File: config.mk
export PLATFORM = ihp-sg13g2
export DESIGN_NAME = grid_seeder_flat
export DESIGN_NICKNAME = d
export VERILOG_FILES = /design/src/rtl/grid_pkg.sv /design/src/rtl/grid_seeder_if.sv /design/src/rtl/grid_seeder_bit_packer.sv /design/src/rtl/grid_seeder.sv /design/src/flat_wrapper.sv
export SDC_FILE = /design/constraint.sdc
export NUM_CORES = 1
export LEC_CHECK = 0
export BUFFER_PORTS_ARGS = -buffer_cell sg13g2_buf_2
export CAP_MARGIN = 20
export CORE_UTILIZATION = 55
export CTS_CLUSTER_SIZE = 5
export DETAILED_ROUTE_END_ITERATION = 10
export PLACE_DENSITY = 0.81
export REMOVE_ABC_BUFFERS = 1
export SETUP_SLACK_MARGIN = 0.1
export SLEW_MARGIN = 25
export SYNTH_ARGS = -nofsm -noshare
export SYNTH_HDL_FRONTEND = slang
export SYNTH_SLANG_ARGS = --single-unit
export TNS_END_PERCENT = 50
File: constraint.sdc
create_clock -name i_clk -period 2.38 [get_ports i_clk]
set_input_delay 0.238 -clock i_clk [delete_from_list [all_inputs] [get_ports i_clk]]
set_output_delay 0.238 -clock i_clk [all_outputs]
set_load 0.02 [all_outputs]
File: src/rtl/grid_pkg.sv
// Shared grid geometry and seeder FSM encoding.
package grid_pkg;
    localparam int GRID_W = 64;
    localparam int GRID_H = 48;
    localparam int WORD_W = 8;
    localparam int WORDS  = GRID_W * GRID_H / WORD_W;
    localparam int ADDR_W = (WORDS > 1) ? $clog2(WORDS) : 1;

    typedef enum logic [1:0] {
        ST_IDLE,
        ST_FILL,
        ST_WRITE,
        ST_DONE
    } state_e;
endpackage

File: src/rtl/grid_seeder_if.sv
// Grid-RAM write port: request, address and packed word, with ready back-pressure.
interface grid_seeder_if #(
    parameter int ADDR_W = 9,
    parameter int WORD_W = 8
);
    logic              o_wr_en;
    logic [ADDR_W-1:0] o_wr_addr;
    logic [WORD_W-1:0] o_wr_data;
    logic              i_wr_ready;

    modport master (output o_wr_en, output o_wr_addr, output o_wr_data, input i_wr_ready);
    modport slave  (input o_wr_en, input o_wr_addr, input o_wr_data, output i_wr_ready);
endinterface

File: src/rtl/grid_seeder_bit_packer.sv
// Serial-in shift register: first bit shifted in ends at bit 0 after WORD_W shifts.
module bit_packer #(
    parameter int WORD_W = 8
) (
    input  logic              i_clk,
    input  logic              i_rst,
    input  logic              i_clr,
    input  logic              i_shift,
    input  logic              i_bit,
    output logic [WORD_W-1:0] o_word,
    output logic              o_full
);
    localparam int CNT_W = $clog2(WORD_W + 1);

    logic [CNT_W-1:0]  cnt_q, cnt_d;
    logic [WORD_W-1:0] word_q, word_d;

    always_comb begin
        cnt_d  = cnt_q;
        word_d = word_q;
        if (i_clr) begin
            cnt_d = '0;
        end else if (i_shift) begin
            word_d = {i_bit, word_q[WORD_W-1:1]};
            cnt_d  = cnt_q + 1'b1;
        end
    end

    always_ff @(posedge i_clk) begin
        if (i_rst) begin
            cnt_q  <= '0;
            word_q <= '0;
        end else begin
            cnt_q  <= cnt_d;
            word_q <= word_d;
        end
    end

    // Asserted on the shift that completes the word, so the FSM leaves FILL without a bubble.
    assign o_full = i_shift && !i_clr && (cnt_q == CNT_W'(WORD_W - 1));
    assign o_word = word_q;
endmodule

File: src/rtl/grid_seeder.sv
// Fills the grid RAM with random cells, one packed word at a time.
module grid_seeder #(
    parameter int GRID_W = grid_pkg::GRID_W,
    parameter int GRID_H = grid_pkg::GRID_H,
    parameter int WORD_W = grid_pkg::WORD_W,
    parameter int ADDR_W = grid_pkg::ADDR_W
) (
    input  logic          i_clk,
    input  logic          i_rst,
    input  logic          i_rnd,
    input  logic          i_start,
    input  logic          i_abort,
    grid_seeder_if.master wr_if,
    output logic          o_busy,
    output logic          o_done
);
    import grid_pkg::*;

    localparam int LAST = GRID_W * GRID_H / WORD_W - 1;

    state_e            state_q, state_d;
    logic [ADDR_W-1:0] addr_q, addr_d;
    logic              pk_clr, pk_shift, pk_full;
    logic [WORD_W-1:0] pk_word;

    bit_packer #(.WORD_W(WORD_W)) u_packer (
        .i_clk   (i_clk),
        .i_rst   (i_rst),
        .i_clr   (pk_clr),
        .i_shift (pk_shift),
        .i_bit   (i_rnd),
        .o_word  (pk_word),
        .o_full  (pk_full)
    );

    always_comb begin
        state_d  = state_q;
        addr_d   = addr_q;
        pk_clr   = 1'b0;
        pk_shift = 1'b0;
        unique case (state_q)
            ST_IDLE: begin
                if (i_start && !i_abort) begin
                    state_d = ST_FILL;
                    addr_d  = '0;
                    pk_clr  = 1'b1;
                end
            end
            ST_FILL: begin
                if (i_abort) begin
                    state_d = ST_IDLE;
                end else begin
                    pk_shift = 1'b1;
                    if (pk_full) state_d = ST_WRITE;
                end
            end
            ST_WRITE: begin
                // An accept coinciding with abort is already written; abort just stops here.
                if (i_abort) begin
                    state_d = ST_IDLE;
                end else if (wr_if.i_wr_ready) begin
                    if (addr_q == ADDR_W'(LAST)) begin
                        state_d = ST_DONE;
                    end else begin
                        state_d = ST_FILL;
                        addr_d  = addr_q + 1'b1;
                        pk_clr  = 1'b1;
                    end
                end
            end
            ST_DONE: state_d = ST_IDLE;
            default: state_d = ST_IDLE;
        endcase
    end

    always_ff @(posedge i_clk) begin
        if (i_rst) begin
            state_q <= ST_IDLE;
            addr_q  <= '0;
        end else begin
            state_q <= state_d;
            addr_q  <= addr_d;
        end
    end

    assign wr_if.o_wr_en   = (state_q == ST_WRITE);
    assign wr_if.o_wr_addr = addr_q;
    assign wr_if.o_wr_data = pk_word;
    assign o_busy          = (state_q != ST_IDLE);
    assign o_done          = (state_q == ST_DONE);
endmodule
File: src/flat_wrapper.sv
// flat-port wrapper written by rule: the top's interface ports become plain ports
module grid_seeder_flat import grid_pkg::*;
#(
    parameter int GRID_W = grid_pkg::GRID_W,
    parameter int GRID_H = grid_pkg::GRID_H,
    parameter int WORD_W = grid_pkg::WORD_W,
    parameter int ADDR_W = grid_pkg::ADDR_W
)
  (i_clk, i_rst, i_rnd, i_start, i_abort, o_busy, o_done, wr_if_o_wr_en, wr_if_o_wr_addr, wr_if_o_wr_data, wr_if_i_wr_ready);
  grid_seeder_if #(.ADDR_W(ADDR_W), .WORD_W(WORD_W)) wr_if_i ();
  input  logic i_clk;
  input  logic i_rst;
  input  logic i_rnd;
  input  logic i_start;
  input  logic i_abort;
  output logic o_busy;
  output logic o_done;
  output wire logic [$bits(wr_if_i.o_wr_en)-1:0] wr_if_o_wr_en;
  output wire logic [$bits(wr_if_i.o_wr_addr)-1:0] wr_if_o_wr_addr;
  output wire logic [$bits(wr_if_i.o_wr_data)-1:0] wr_if_o_wr_data;
  input wire logic [$bits(wr_if_i.i_wr_ready)-1:0] wr_if_i_wr_ready;
  assign wr_if_o_wr_en = wr_if_i.o_wr_en;
  assign wr_if_o_wr_addr = wr_if_i.o_wr_addr;
  assign wr_if_o_wr_data = wr_if_i.o_wr_data;
  assign wr_if_i.i_wr_ready = wr_if_i_wr_ready;
  grid_seeder #(.GRID_W(GRID_W), .GRID_H(GRID_H), .WORD_W(WORD_W), .ADDR_W(ADDR_W)) u_core (.i_clk(i_clk), .i_rst(i_rst), .i_rnd(i_rnd), .i_start(i_start), .i_abort(i_abort), .wr_if(wr_if_i), .o_busy(o_busy), .o_done(o_done));
endmodule
==> impl_metrics.json, run 1 <==
{
  "status": "finished clean",
  "drt-total-wl_mm": 3.72,
  "ant_nets": 0,
  "cts-root-buf": "buf_2",
  "hold-worst-slack_ps": 177,
  "grt_antenna_before_repair": 0,
  "avgSynthCellArea_sq_um": 15.7,
  "initial_utilization": 0.570,
  "io_buffers": 25,
  "cts_hold_repair.buffers": 0,
  "hp-class": "in2reg",
  "setup_ws_ps": 1010,
  "vias": 1073,
  "post-dp-hpwl_mm": 2.92,
  "ir_drop_uv": 2130,
  "comb_power_share": 0.038,
  "hold_viol": 0,
  "cts_post_setup_buffers_inserted": 0,
  "period_needed_ps": 1370,
  "r2r_start": "u_core.wr_if.o_wr_addr[4]",
  "gp_congestion": 0.471,
  "grt_pass1_wl_mm": 6.18,
  "ff2ff_setup_slack_ps": 1010,
  "drc": 0,
  "post-route-period-util": 0.577,
  "wl_per_cell_microns": 19.6,
  "max-slew-margin-rel": 0.904,
  "power_frac_seq": 0.782,
  "die_y_microns": 97.3,
  "crit_end": "u_core.wr_if.o_wr_addr[2]",
  "cts_max_level": 2,
  "hp-start": "i_abort",
  "maxCapViolCount": 0,
  "clock.fmax_ghz": 0.728,
  "p_sw_uw": 95.2,
  "die-area_sq_um": 9470,
  "grt_max_degree": 9,
  "start_kind": "register",
  "drive_gt1_frac": 0.174,
  "finalMaxSlewViolations": 0,
  "setup_violations": 0,
  "critPathMaxFanout": 8,
  "layout_commonest_cell": "buf_2",
  "vias_per_cell": 5.65,
  "drt_iter0_drc": 42,
  "clkPwrFrac": 0.179,
  "drt_pass1_iterations": 4,
  "ys_seq_area_frac": 0.528,
  "grt_pass1_vias": 1035,
  "coreArea_sq_um": 3740,
  "ios": 26,
  "gr-usage-all-layers": 0.0610,
  "syn_area_sq_um": 2140,
  "grt_overflow": 0,
  "clk_latency_ps": 200,
  "worstRegToRegCells": 6,
  "pre_cts_slack_ps": 1040,
  "cts_resized": 0,
  "worst_pin_slew_ps": 240,
  "clock-skew-final_ps": 3.54,
  "yosys_register_bits": 23,
  "p_leak_uw": 0.0841,
  "critPathKind": "reg2reg",
  "n_antenna_cell": 0,
  "clock_sinks": 23,
  "fin_setup_tns_ps": 0,
  "nets": 197,
  "cts_tree": "built",
  "end_kind": "register",
  "numCtsBuffers": 5,
  "cp.required_ps": 2450,
  "num_rows": 16,
  "power_density_nw_per_um2": 259,
  "die_x_microns": 97.3,
  "rsz0062_at_grt": "no",
  "tap_cells": 0,
  "reg2reg_to": "u_core.wr_if.o_wr_addr[2]",
  "drv_fanout": 0,
  "clk_path_buf_depth": 2,
  "area_delta_synth_final_pct": 20.5,
  "intPower_uw": 572,
  "synthCells": 136,
  "cp.arrival_ps": 1450,
  "fill_cells": 184,
  "clk_pin_slew_ps": 60,
  "synth.distinct_cells": 25,
  "p_total_uw": 667,
  "cp-startpoint": "u_core.wr_if.o_wr_addr[4]",
  "layout_common_cells": "buf_2 (30), nand2_1 (24), dfrbpq_1 (23), tiehi (23), a21oi_1 (21)",
  "final_core_util": 0.687,
  "swShare": 0.143,
  "yosysWarnings": 1
}
## worst max-delay path, cell delays in order, from the launching register on
cell	delay [ps]
dfrbpq_1	240
nand4_1	210
or4_1	260
o21ai_1	150
buf_1	200
o21ai_1	100
a21oi_1	80
## power by group through the flow
stage | clock network (uW) | logic [uW] | registers, uW
after floorplan | 0 | 13.8 | 532
after global placement | 0 | 24.3 | 532
after detailed placement | 0 | 24.9 | 532
after CTS | 126 | 25.0 | 521
after global routing | 144 | 28.8 | 520
final | 120 | 25.7 | 522
## per-stage QoR
| step | instances | instance area (sq um) |
|---|---|---|
| after CTS | 190 | 2570 |
| after detailed placement | 184 | 2520 |
| after global placement | 184 | 2520 |
| after floorplan | 154 | 2260 |
| after global routing | 190 | 2570 |
| final | 190 | 2570 |
## registers in the layout (all words and copies together) (netlist names)
register and count:
u_core.wr_if.o_wr_addr 9, u_core.u_packer.o_word 8, u_core.u_packer.cnt_q 4, u_core.state_q 2
## cells in the mapped netlist, drive strengths merged
library cell,instances,area [sq um]
nor3,5,45.4
nand2b,4,47.2
tiehi,1,7.26
xor2,2,29.0
o21ai,13,118
nand4,3,32.7
or4,1,14.5
inv,7,38.1
nand2,24,174
a21oi,21,191
nor2b,1,9.07
nand3b,2,25.4
or2,3,29.0
nor2,8,58.1
xnor2,1,14.5
nand3,3,27.2
dfrbpq,23,1130
and2,4,36.3
and4,1,14.5
buf,4,36.3
or3,4,50.8
a22oi,1,10.8
## cell type report
| class | instances | area, sq um | share of cell area |
|---|---|---|---|
| sequential | 23 | 1130 | 0.438 |
| multi-input combinational | 101 | 927 | 0.360 |
| timing repair buffer | 30 | 263 | 0.102 |
| tie | 23 | 167 | 0.0649 |
| clock buffer | 5 | 45.4 | 0.0176 |
| inverter | 7 | 38.1 | 0.0148 |
| clock inverter | 1 | 5.44 | 0.00212 |
## metal layers
layer,routed length [microns],vias to the layer above,GRT usage,part of all wire
Metal5,8,-,0,0.0022
Metal4,173,2,0,0.047
Metal3,1550,37,0.0863,0.42
Metal2,1990,469,0.169,0.53
Metal1,-,565,-,-
## how the worst min path moves through the flow
stage / cells past startpoint / to / slack [ps]
floorplan: 1 / u_core.state_q[0] / 290
global placement: 2 / u_core.u_packer.o_word[0] / 290
detailed placement: 2 / u_core.u_packer.o_word[1] / 300
CTS: 2 / u_core.state_q[1] / 160
global route: 2 / u_core.state_q[1] / 130
finish: 2 / u_core.state_q[1] / 180
## logic make-up (layout without fill, tap and decap cells)
family / count (synthesis) / count (layout) / share of synthesized area
buf+inv: 11 / 43 / 0.0348
other cells: 1 / 23 / 0.00340
xor+xnor: 3 / 3 / 0.0204
simple gates: 63 / 63 / 0.264
flops: 23 / 23 / 0.528
compound gates: 35 / 35 / 0.150
(Power assumes the default switching activity.)
==> inputs of run 2 (changes only) <==
--- a/config.mk
+++ b/config.mk
@@ -5,12 +5,13 @@
 export SDC_FILE = /design/constraint.sdc
 export NUM_CORES = 1
 export LEC_CHECK = 0
+export ABC_AREA = 1
 export BUFFER_PORTS_ARGS = -buffer_cell sg13g2_buf_2
 export CAP_MARGIN = 20
-export CORE_UTILIZATION = 55
+export CORE_UTILIZATION = 49
 export CTS_CLUSTER_SIZE = 5
 export DETAILED_ROUTE_END_ITERATION = 10
-export PLACE_DENSITY = 0.81
+export PLACE_DENSITY = 0.76
 export REMOVE_ABC_BUFFERS = 1
 export SETUP_SLACK_MARGIN = 0.1
 export SLEW_MARGIN = 25
==> constraint.sdc (replaced) <==
create_clock -name i_clk -period 1.1 [get_ports i_clk]
set_input_delay 0.11 -clock i_clk [delete_from_list [all_inputs] [get_ports i_clk]]
set_output_delay 0.11 -clock i_clk [all_outputs]
set_load 0.02 [all_outputs]
==> impl_metrics.json, run 2 <==
{
  "drv_fanout": 0,
  "comb_power_share": 0.158,
  "netlist_top_cells_count": "dfrbpq_1 (23), a21oi_1 (19), inv_1 (19)",
  "end_kind": "register",
  "clkPwrFrac": 0.150,
  "vias_per_cell": 5.16,
  "area_delta_synth_final_pct": 28.0,
  "cp.required_ps": 1170,
  "coreArea_sq_um": 4260,
  "clk_path_buf_depth": 2,
  "n_antenna_cell": 0,
  "synth.distinct_cells": 23,
  "wl_per_cell_microns": 18.6,
  "register_area_sq_um": 1130,
  "synth_comb_area_leader": "simple AND/OR/NAND/NOR gates",
  "yosysWarnings": 1,
  "finalMaxSlewViolations": 0,
  "synth_top_cell_by_area": "dfrbpq_1",
  "layout_common_cells": "buf_2 (31), dfrbpq_1 (23), tiehi (23)",
  "worst_pin_slew_ps": 202,
  "fill_cells": 237,
  "cts_max_level": 2,
  "initial_utilization": 0.511,
  "p_leak_uw": 0.101,
  "yosysMostFrequentCell": "dfrbpq_1",
  "rsz0062_at_grt": "yes",
  "synthCells": 149,
  "layout_commonest_cell": "buf_2",
  "swShare": 0.209,
  "numCtsBuffers": 5,
  "hold-worst-slack_ps": 124,
  "grt_pass1_vias": 1117,
  "num_rows": 17,
  "die_y_microns": 102,
  "multi_input_area_sq_um": 916,
  "intPower_uw": 1390,
  "post-dp-hpwl_mm": 3.18,
  "yosys_register_bits": 23,
  "clk_pin_slew_ps": 70,
  "synthTopCellsByArea": "dfrbpq_1 (52%), a21oi_1 (7.9%), nor2_1 (5.7%)",
  "synth_compound_area_frac": 0.118,
  "ir_drop_uv": 5850,
  "syn_area_sq_um": 2170,
  "clock_sinks": 23,
  "cts-root-buf": "buf_2",
  "die-area_sq_um": 10300,
  "tap_cells": 0,
  "vias": 1131,
  "clk_latency_ps": 200,
  "clock-skew-final_ps": 7.16,
  "synthMuxAreaShare": 0,
  "status": "finished clean",
  "die_x_microns": 102,
  "largest_reg_flops": 9,
  "grt_antenna_before_repair": 0,
  "p_sw_uw": 367,
  "power_frac_seq": 0.692,
  "ios": 26,
  "max-slew-margin-rel": 0.920,
  "period_needed_ps": 1090,
  "drt-total-wl_mm": 4.08,
  "drt_pass1_iterations": 4,
  "avgSynthCellArea_sq_um": 14.6,
  "critPathMaxFanout": 7,
  "synth-xor-area-share": 0.0134,
  "ant_nets": 0,
  "synth-simple-area-share": 0.275,
  "critPathKind": "reg2reg",
  "drc": 0,
  "synth_flop_cell": "dfrbpq_1",
  "power_density_nw_per_um2": 631,
  "drt_iter0_drc": 53,
  "post-route-period-util": 0.988,
  "io_buffers": 25,
  "gp_congestion": 0.482,
  "start_kind": "register",
  "cp.arrival_ps": 1160,
  "setup_violations": 0,
  "hp-class": "in2reg",
  "ys_seq_area_frac": 0.518,
  "grt_overflow": 0,
  "hold_viol": 0,
  "grt_pass1_wl_mm": 6.71,
  "fin_setup_tns_ps": 0,
  "maxCapViolCount": 0,
  "gr-usage-all-layers": 0.0589,
  "cts_tree": "built",
  "nets": 226,
  "synth_top_area_frac": 0.518,
  "grt_max_degree": 9,
  "drive_gt1_frac": 0.233,
  "clock.fmax_ghz": 0.920
}
==> run 2: cell families after synthesis <==
logic type / after synthesis
simple gates: 70
compound gates: 28
buf+inv: 25
flops: 23
xor+xnor: 2
other cells: 1
==> run 2: path summary, 6_finish.rpt <==
| kind | slack, ps | cells after the start | from | to |
|---|---|---|---|---|
| setup / recovery | 10 | 7 | u_core.wr_if.o_wr_addr[2] | u_core.wr_if.o_wr_addr[5] |
| hold / removal | 120 | 3 | i_rnd | u_core.u_packer.o_word[7] |
| setup reg to reg | 10 | 7 | u_core.wr_if.o_wr_addr[2] | u_core.wr_if.o_wr_addr[5] |
| hold reg to reg | 310 | 2 | u_core.u_packer.o_word[5] | u_core.u_packer.o_word[5] |
==> run 2: worst max-delay path: stages, from the launching register on <==
cell      delay [ps]
dfrbpq_1         200
nand3_1          120
nor3_2           150
nand4_1          130
nand2_2           70
buf_4            120
nand3_1           70
a21oi_1           90
==> run 2: layout make-up <==
class	instances	share of cell area
clock buffer	5	0.0163
clock inverter	1	0.00196
inverter	21	0.0424
multi-input combinational	100	0.329
sequential	23	0.405
tie	23	0.0600
timing repair buffer	46	0.145
==> run 2: metal layers <==
metal   wire length (microns)  track usage  vias to the layer above
Metal1                      -            -                      619
Metal2                   2260        0.169                      472
Metal3                   1530       0.0771                       40
Metal4                    286      0.00282                        0
Metal5                      0            0                        -
==> run 2: per-stage QoR <==
stage / cells / utilization / total power (uW) / instance area, sq um / setup slack [ps]
after floorplan: 167 / - / 1390 / 2300 / -39.7
after global placement: 209 / 0.622 / 1490 / 2650 / 67.6
after detailed placement: 209 / 0.622 / 1500 / 2650 / 21.4
after CTS: 215 / 0.636 / 1760 / 2710 / 30.0
after global routing: 219 / 0.653 / 1830 / 2780 / -127
final: 219 / 0.653 / 1750 / 2780 / 13.0
==> run 2: power groups by stage <==
stage          registers (uW)  logic (uW)  clock network [uW]
6_report                 1210         277                 264
5_1_grt                  1210         308                 313
4_1_cts                  1210         267                 277
3_5_place_dp             1240         263                   0
3_3_place_gp             1230         255                   0
2_1_floorplan            1250         139                   0
==> run 2: repair_timing <==
| action | in CTS | in global routing |
|---|---|---|
| hold buffers | 0 | 0 |
| setup buffers | 0 | 4 |
| pin swaps | 0 | 7 |
| endpoints found under the hold margin | 0 | 0 |
| setup endpoints to repair | 14 | 18 |
| gates resized for setup | 2 | 8 |
==> inputs of run 3 (changes only) <==
--- a/config.mk
+++ b/config.mk
@@ -7,11 +7,13 @@
 export LEC_CHECK = 0
 export ABC_AREA = 1
 export BUFFER_PORTS_ARGS = -buffer_cell sg13g2_buf_2
-export CAP_MARGIN = 20
-export CORE_UTILIZATION = 49
+export CELL_PAD_IN_SITES_DETAIL_PLACEMENT = 2
+export CELL_PAD_IN_SITES_GLOBAL_PLACEMENT = 2
+export CORE_ASPECT_RATIO = 1.4
+export CORE_UTILIZATION = 31
 export CTS_CLUSTER_SIZE = 5
 export DETAILED_ROUTE_END_ITERATION = 10
-export PLACE_DENSITY = 0.76
+export PLACE_DENSITY_LB_ADDON = 0.1
 export REMOVE_ABC_BUFFERS = 1
 export SETUP_SLACK_MARGIN = 0.1
 export SLEW_MARGIN = 25
==> impl_metrics.json, run 3 (synthesis results as in run 2) <==
{
  "status": "finished with violations",
  "violations": "negative setup slack",
  "clock_sinks": 23,
  "drv_fanout": 0,
  "clock-skew-final_ps": 6.85,
  "power_density_nw_per_um2": 652,
  "start_kind": "register",
  "coreArea_sq_um": 6620,
  "clk_path_buf_depth": 2,
  "cp.arrival_ps": 1210,
  "period_needed_ps": 1120,
  "reg2reg_to": "u_core.wr_if.o_wr_addr[8]",
  "n_antenna_cell": 0,
  "grt_antenna_before_repair": 0,
  "grt_pass1_wl_mm": 8.47,
  "drive_gt1_frac": 0.274,
  "finalMaxSlewViolations": 0,
  "nets": 233,
  "die_y_microns": 134,
  "worst_pin_slew_ps": 210,
  "cp-startpoint": "u_core.wr_if.o_wr_addr[2]",
  "crit_end": "u_core.wr_if.o_wr_addr[8]",
  "drt_iter0_drc": 70,
  "ios": 26,
  "post-route-period-util": 1.02,
  "post-place-cells": 214,
  "clock.fmax_ghz": 0.889,
  "drc": 0,
  "grt_max_degree": 9,
  "end_kind": "register",
  "r2r_start": "u_core.wr_if.o_wr_addr[2]",
  "cts_tree": "built",
  "vias_per_cell": 5.00,
  "setup_ws_ps": -24.9,
  "die-area_sq_um": 14200,
  "fill_cells": 475,
  "die_x_microns": 106,
  "cts_max_level": 2,
  "fin_cells": 226,
  "finalInstanceArea_sq_um": 2900,
  "cp.required_ps": 1180,
  "maxCapViolCount": 0,
  "rsz0062_at_grt": "yes",
  "cts-root-buf": "buf_4",
  "drt-total-wl_mm": 5.32,
  "critPathKind": "reg2reg",
  "largest_reg_flops": 9,
  "dpl_cell_area_sq_um": 2680,
  "initial_utilization": 0.328,
  "wl_per_cell_microns": 23.6,
  "clk_latency_ps": 200,
  "p_leak_uw": 0.234,
  "gr-usage-all-layers": 0.0562,
  "num_rows": 25,
  "ir_drop_uv": 5980,
  "tap_cells": 0,
  "ant_nets": 0,
  "grt_overflow": 0,
  "hold_viol": 0,
  "area_delta_synth_final_pct": 33.6,
  "layout_common_cells": "buf_2 (31), tiehi (23), dfrbpq_1 (22)",
  "critPathMaxFanout": 4,
  "numCtsBuffers": 5,
  "io_buffers": 25,
  "worstRegToRegCells": 10,
  "drt_pass1_iterations": 3,
  "clk_pin_slew_ps": 50,
  "cts_hold_repair.buffers": 0,
  "setup_violations": 5,
  "hp-class": "in2reg",
  "post-dp-hpwl_mm": 4.38,
  "gp_congestion": 0.468,
  "grt_pass1_vias": 1251,
  "max-slew-margin-rel": 0.916,
  "vias": 1129,
  "layout_commonest_cell": "buf_2",
  "ff2ff_setup_slack_ps": -20,
  "p_total_uw": 1890
}
run 3: cell count changes in the layout (fill, tap and decap cells not counted), moves of 2 or more:
| cell | change |
|---|---|
| nand2_2 | +2 |
| a21oi_1 | -3 |
| buf_4 | +3 |
| nand2_1 | -2 |
| buf_1 | +3 |
| a21oi_2 | +3 |
run 3: final cells by class:
cell class                 count  area, sq um  area share
clock buffer                   5         72.6      0.0250
clock inverter                 1         5.44     0.00188
inverter                      21          118      0.0406
multi-input combinational    100          947       0.326
sequential                    23         1130       0.389
tie                           23          167      0.0575
timing repair buffer          53          464       0.160
run 3: worst min-delay path by stage:
stage / cells after the start / from / to
final: 3 / i_rnd / u_core.u_packer.o_word[7]
after global routing: 3 / i_rnd / u_core.u_packer.o_word[7]
after CTS: 3 / i_rnd / u_core.u_packer.o_word[7]
after detailed placement: 2 / u_core.u_packer.o_word[1] / u_core.u_packer.o_word[0]
after global placement: 2 / u_core.u_packer.o_word[1] / u_core.u_packer.o_word[1]
after floorplan: 1 / i_rst / u_core.wr_if.o_wr_addr[1]
run 3: metrics by stage:
stage | util | setup WS (ps) | setup TNS [ps] | hold WS (ps)
2_1_floorplan | - | -39.7 | -98.5 | 163
3_3_place_gp | 0.405 | 12.4 | 0 | 292
6_report | 0.438 | -24.9 | -86.4 | 160
4_1_cts | 0.432 | 7.25 | 0 | 152
5_1_grt | 0.438 | -135 | -1420 | 168
3_5_place_dp | 0.405 | -29.7 | -167 | 310
run 3: timing repair:
action / CTS / global route
pin swaps: 2 / 5
endpoints found under the setup margin: 14 / 22
gates resized for setup: 13 / 8
setup buffers: 4 / 2
run 3: power by group:
group	internal, uW	total [uW]	switching [uW]
clock network	171	362	191
registers	1200	1220	23.0
logic	114	309	195
run 3: worst max-delay path, cell delays in order (launching register included):
cell and delay, ps:
dfrbpq_1 200, nand3_1 120, nor3_2 140, buf_1 100, nand2_2 50, nor2b_2 80
nand2_1 60, nand2_1 60, nand2_2 80, nor2_1 80, nor2b_1 40
run 3: metal layers:
layer   routed length [microns]  global-route usage
Metal2                     3520               0.167
Metal3                     1780              0.0691
Metal4                       32                   0
Metal5                        0                   0
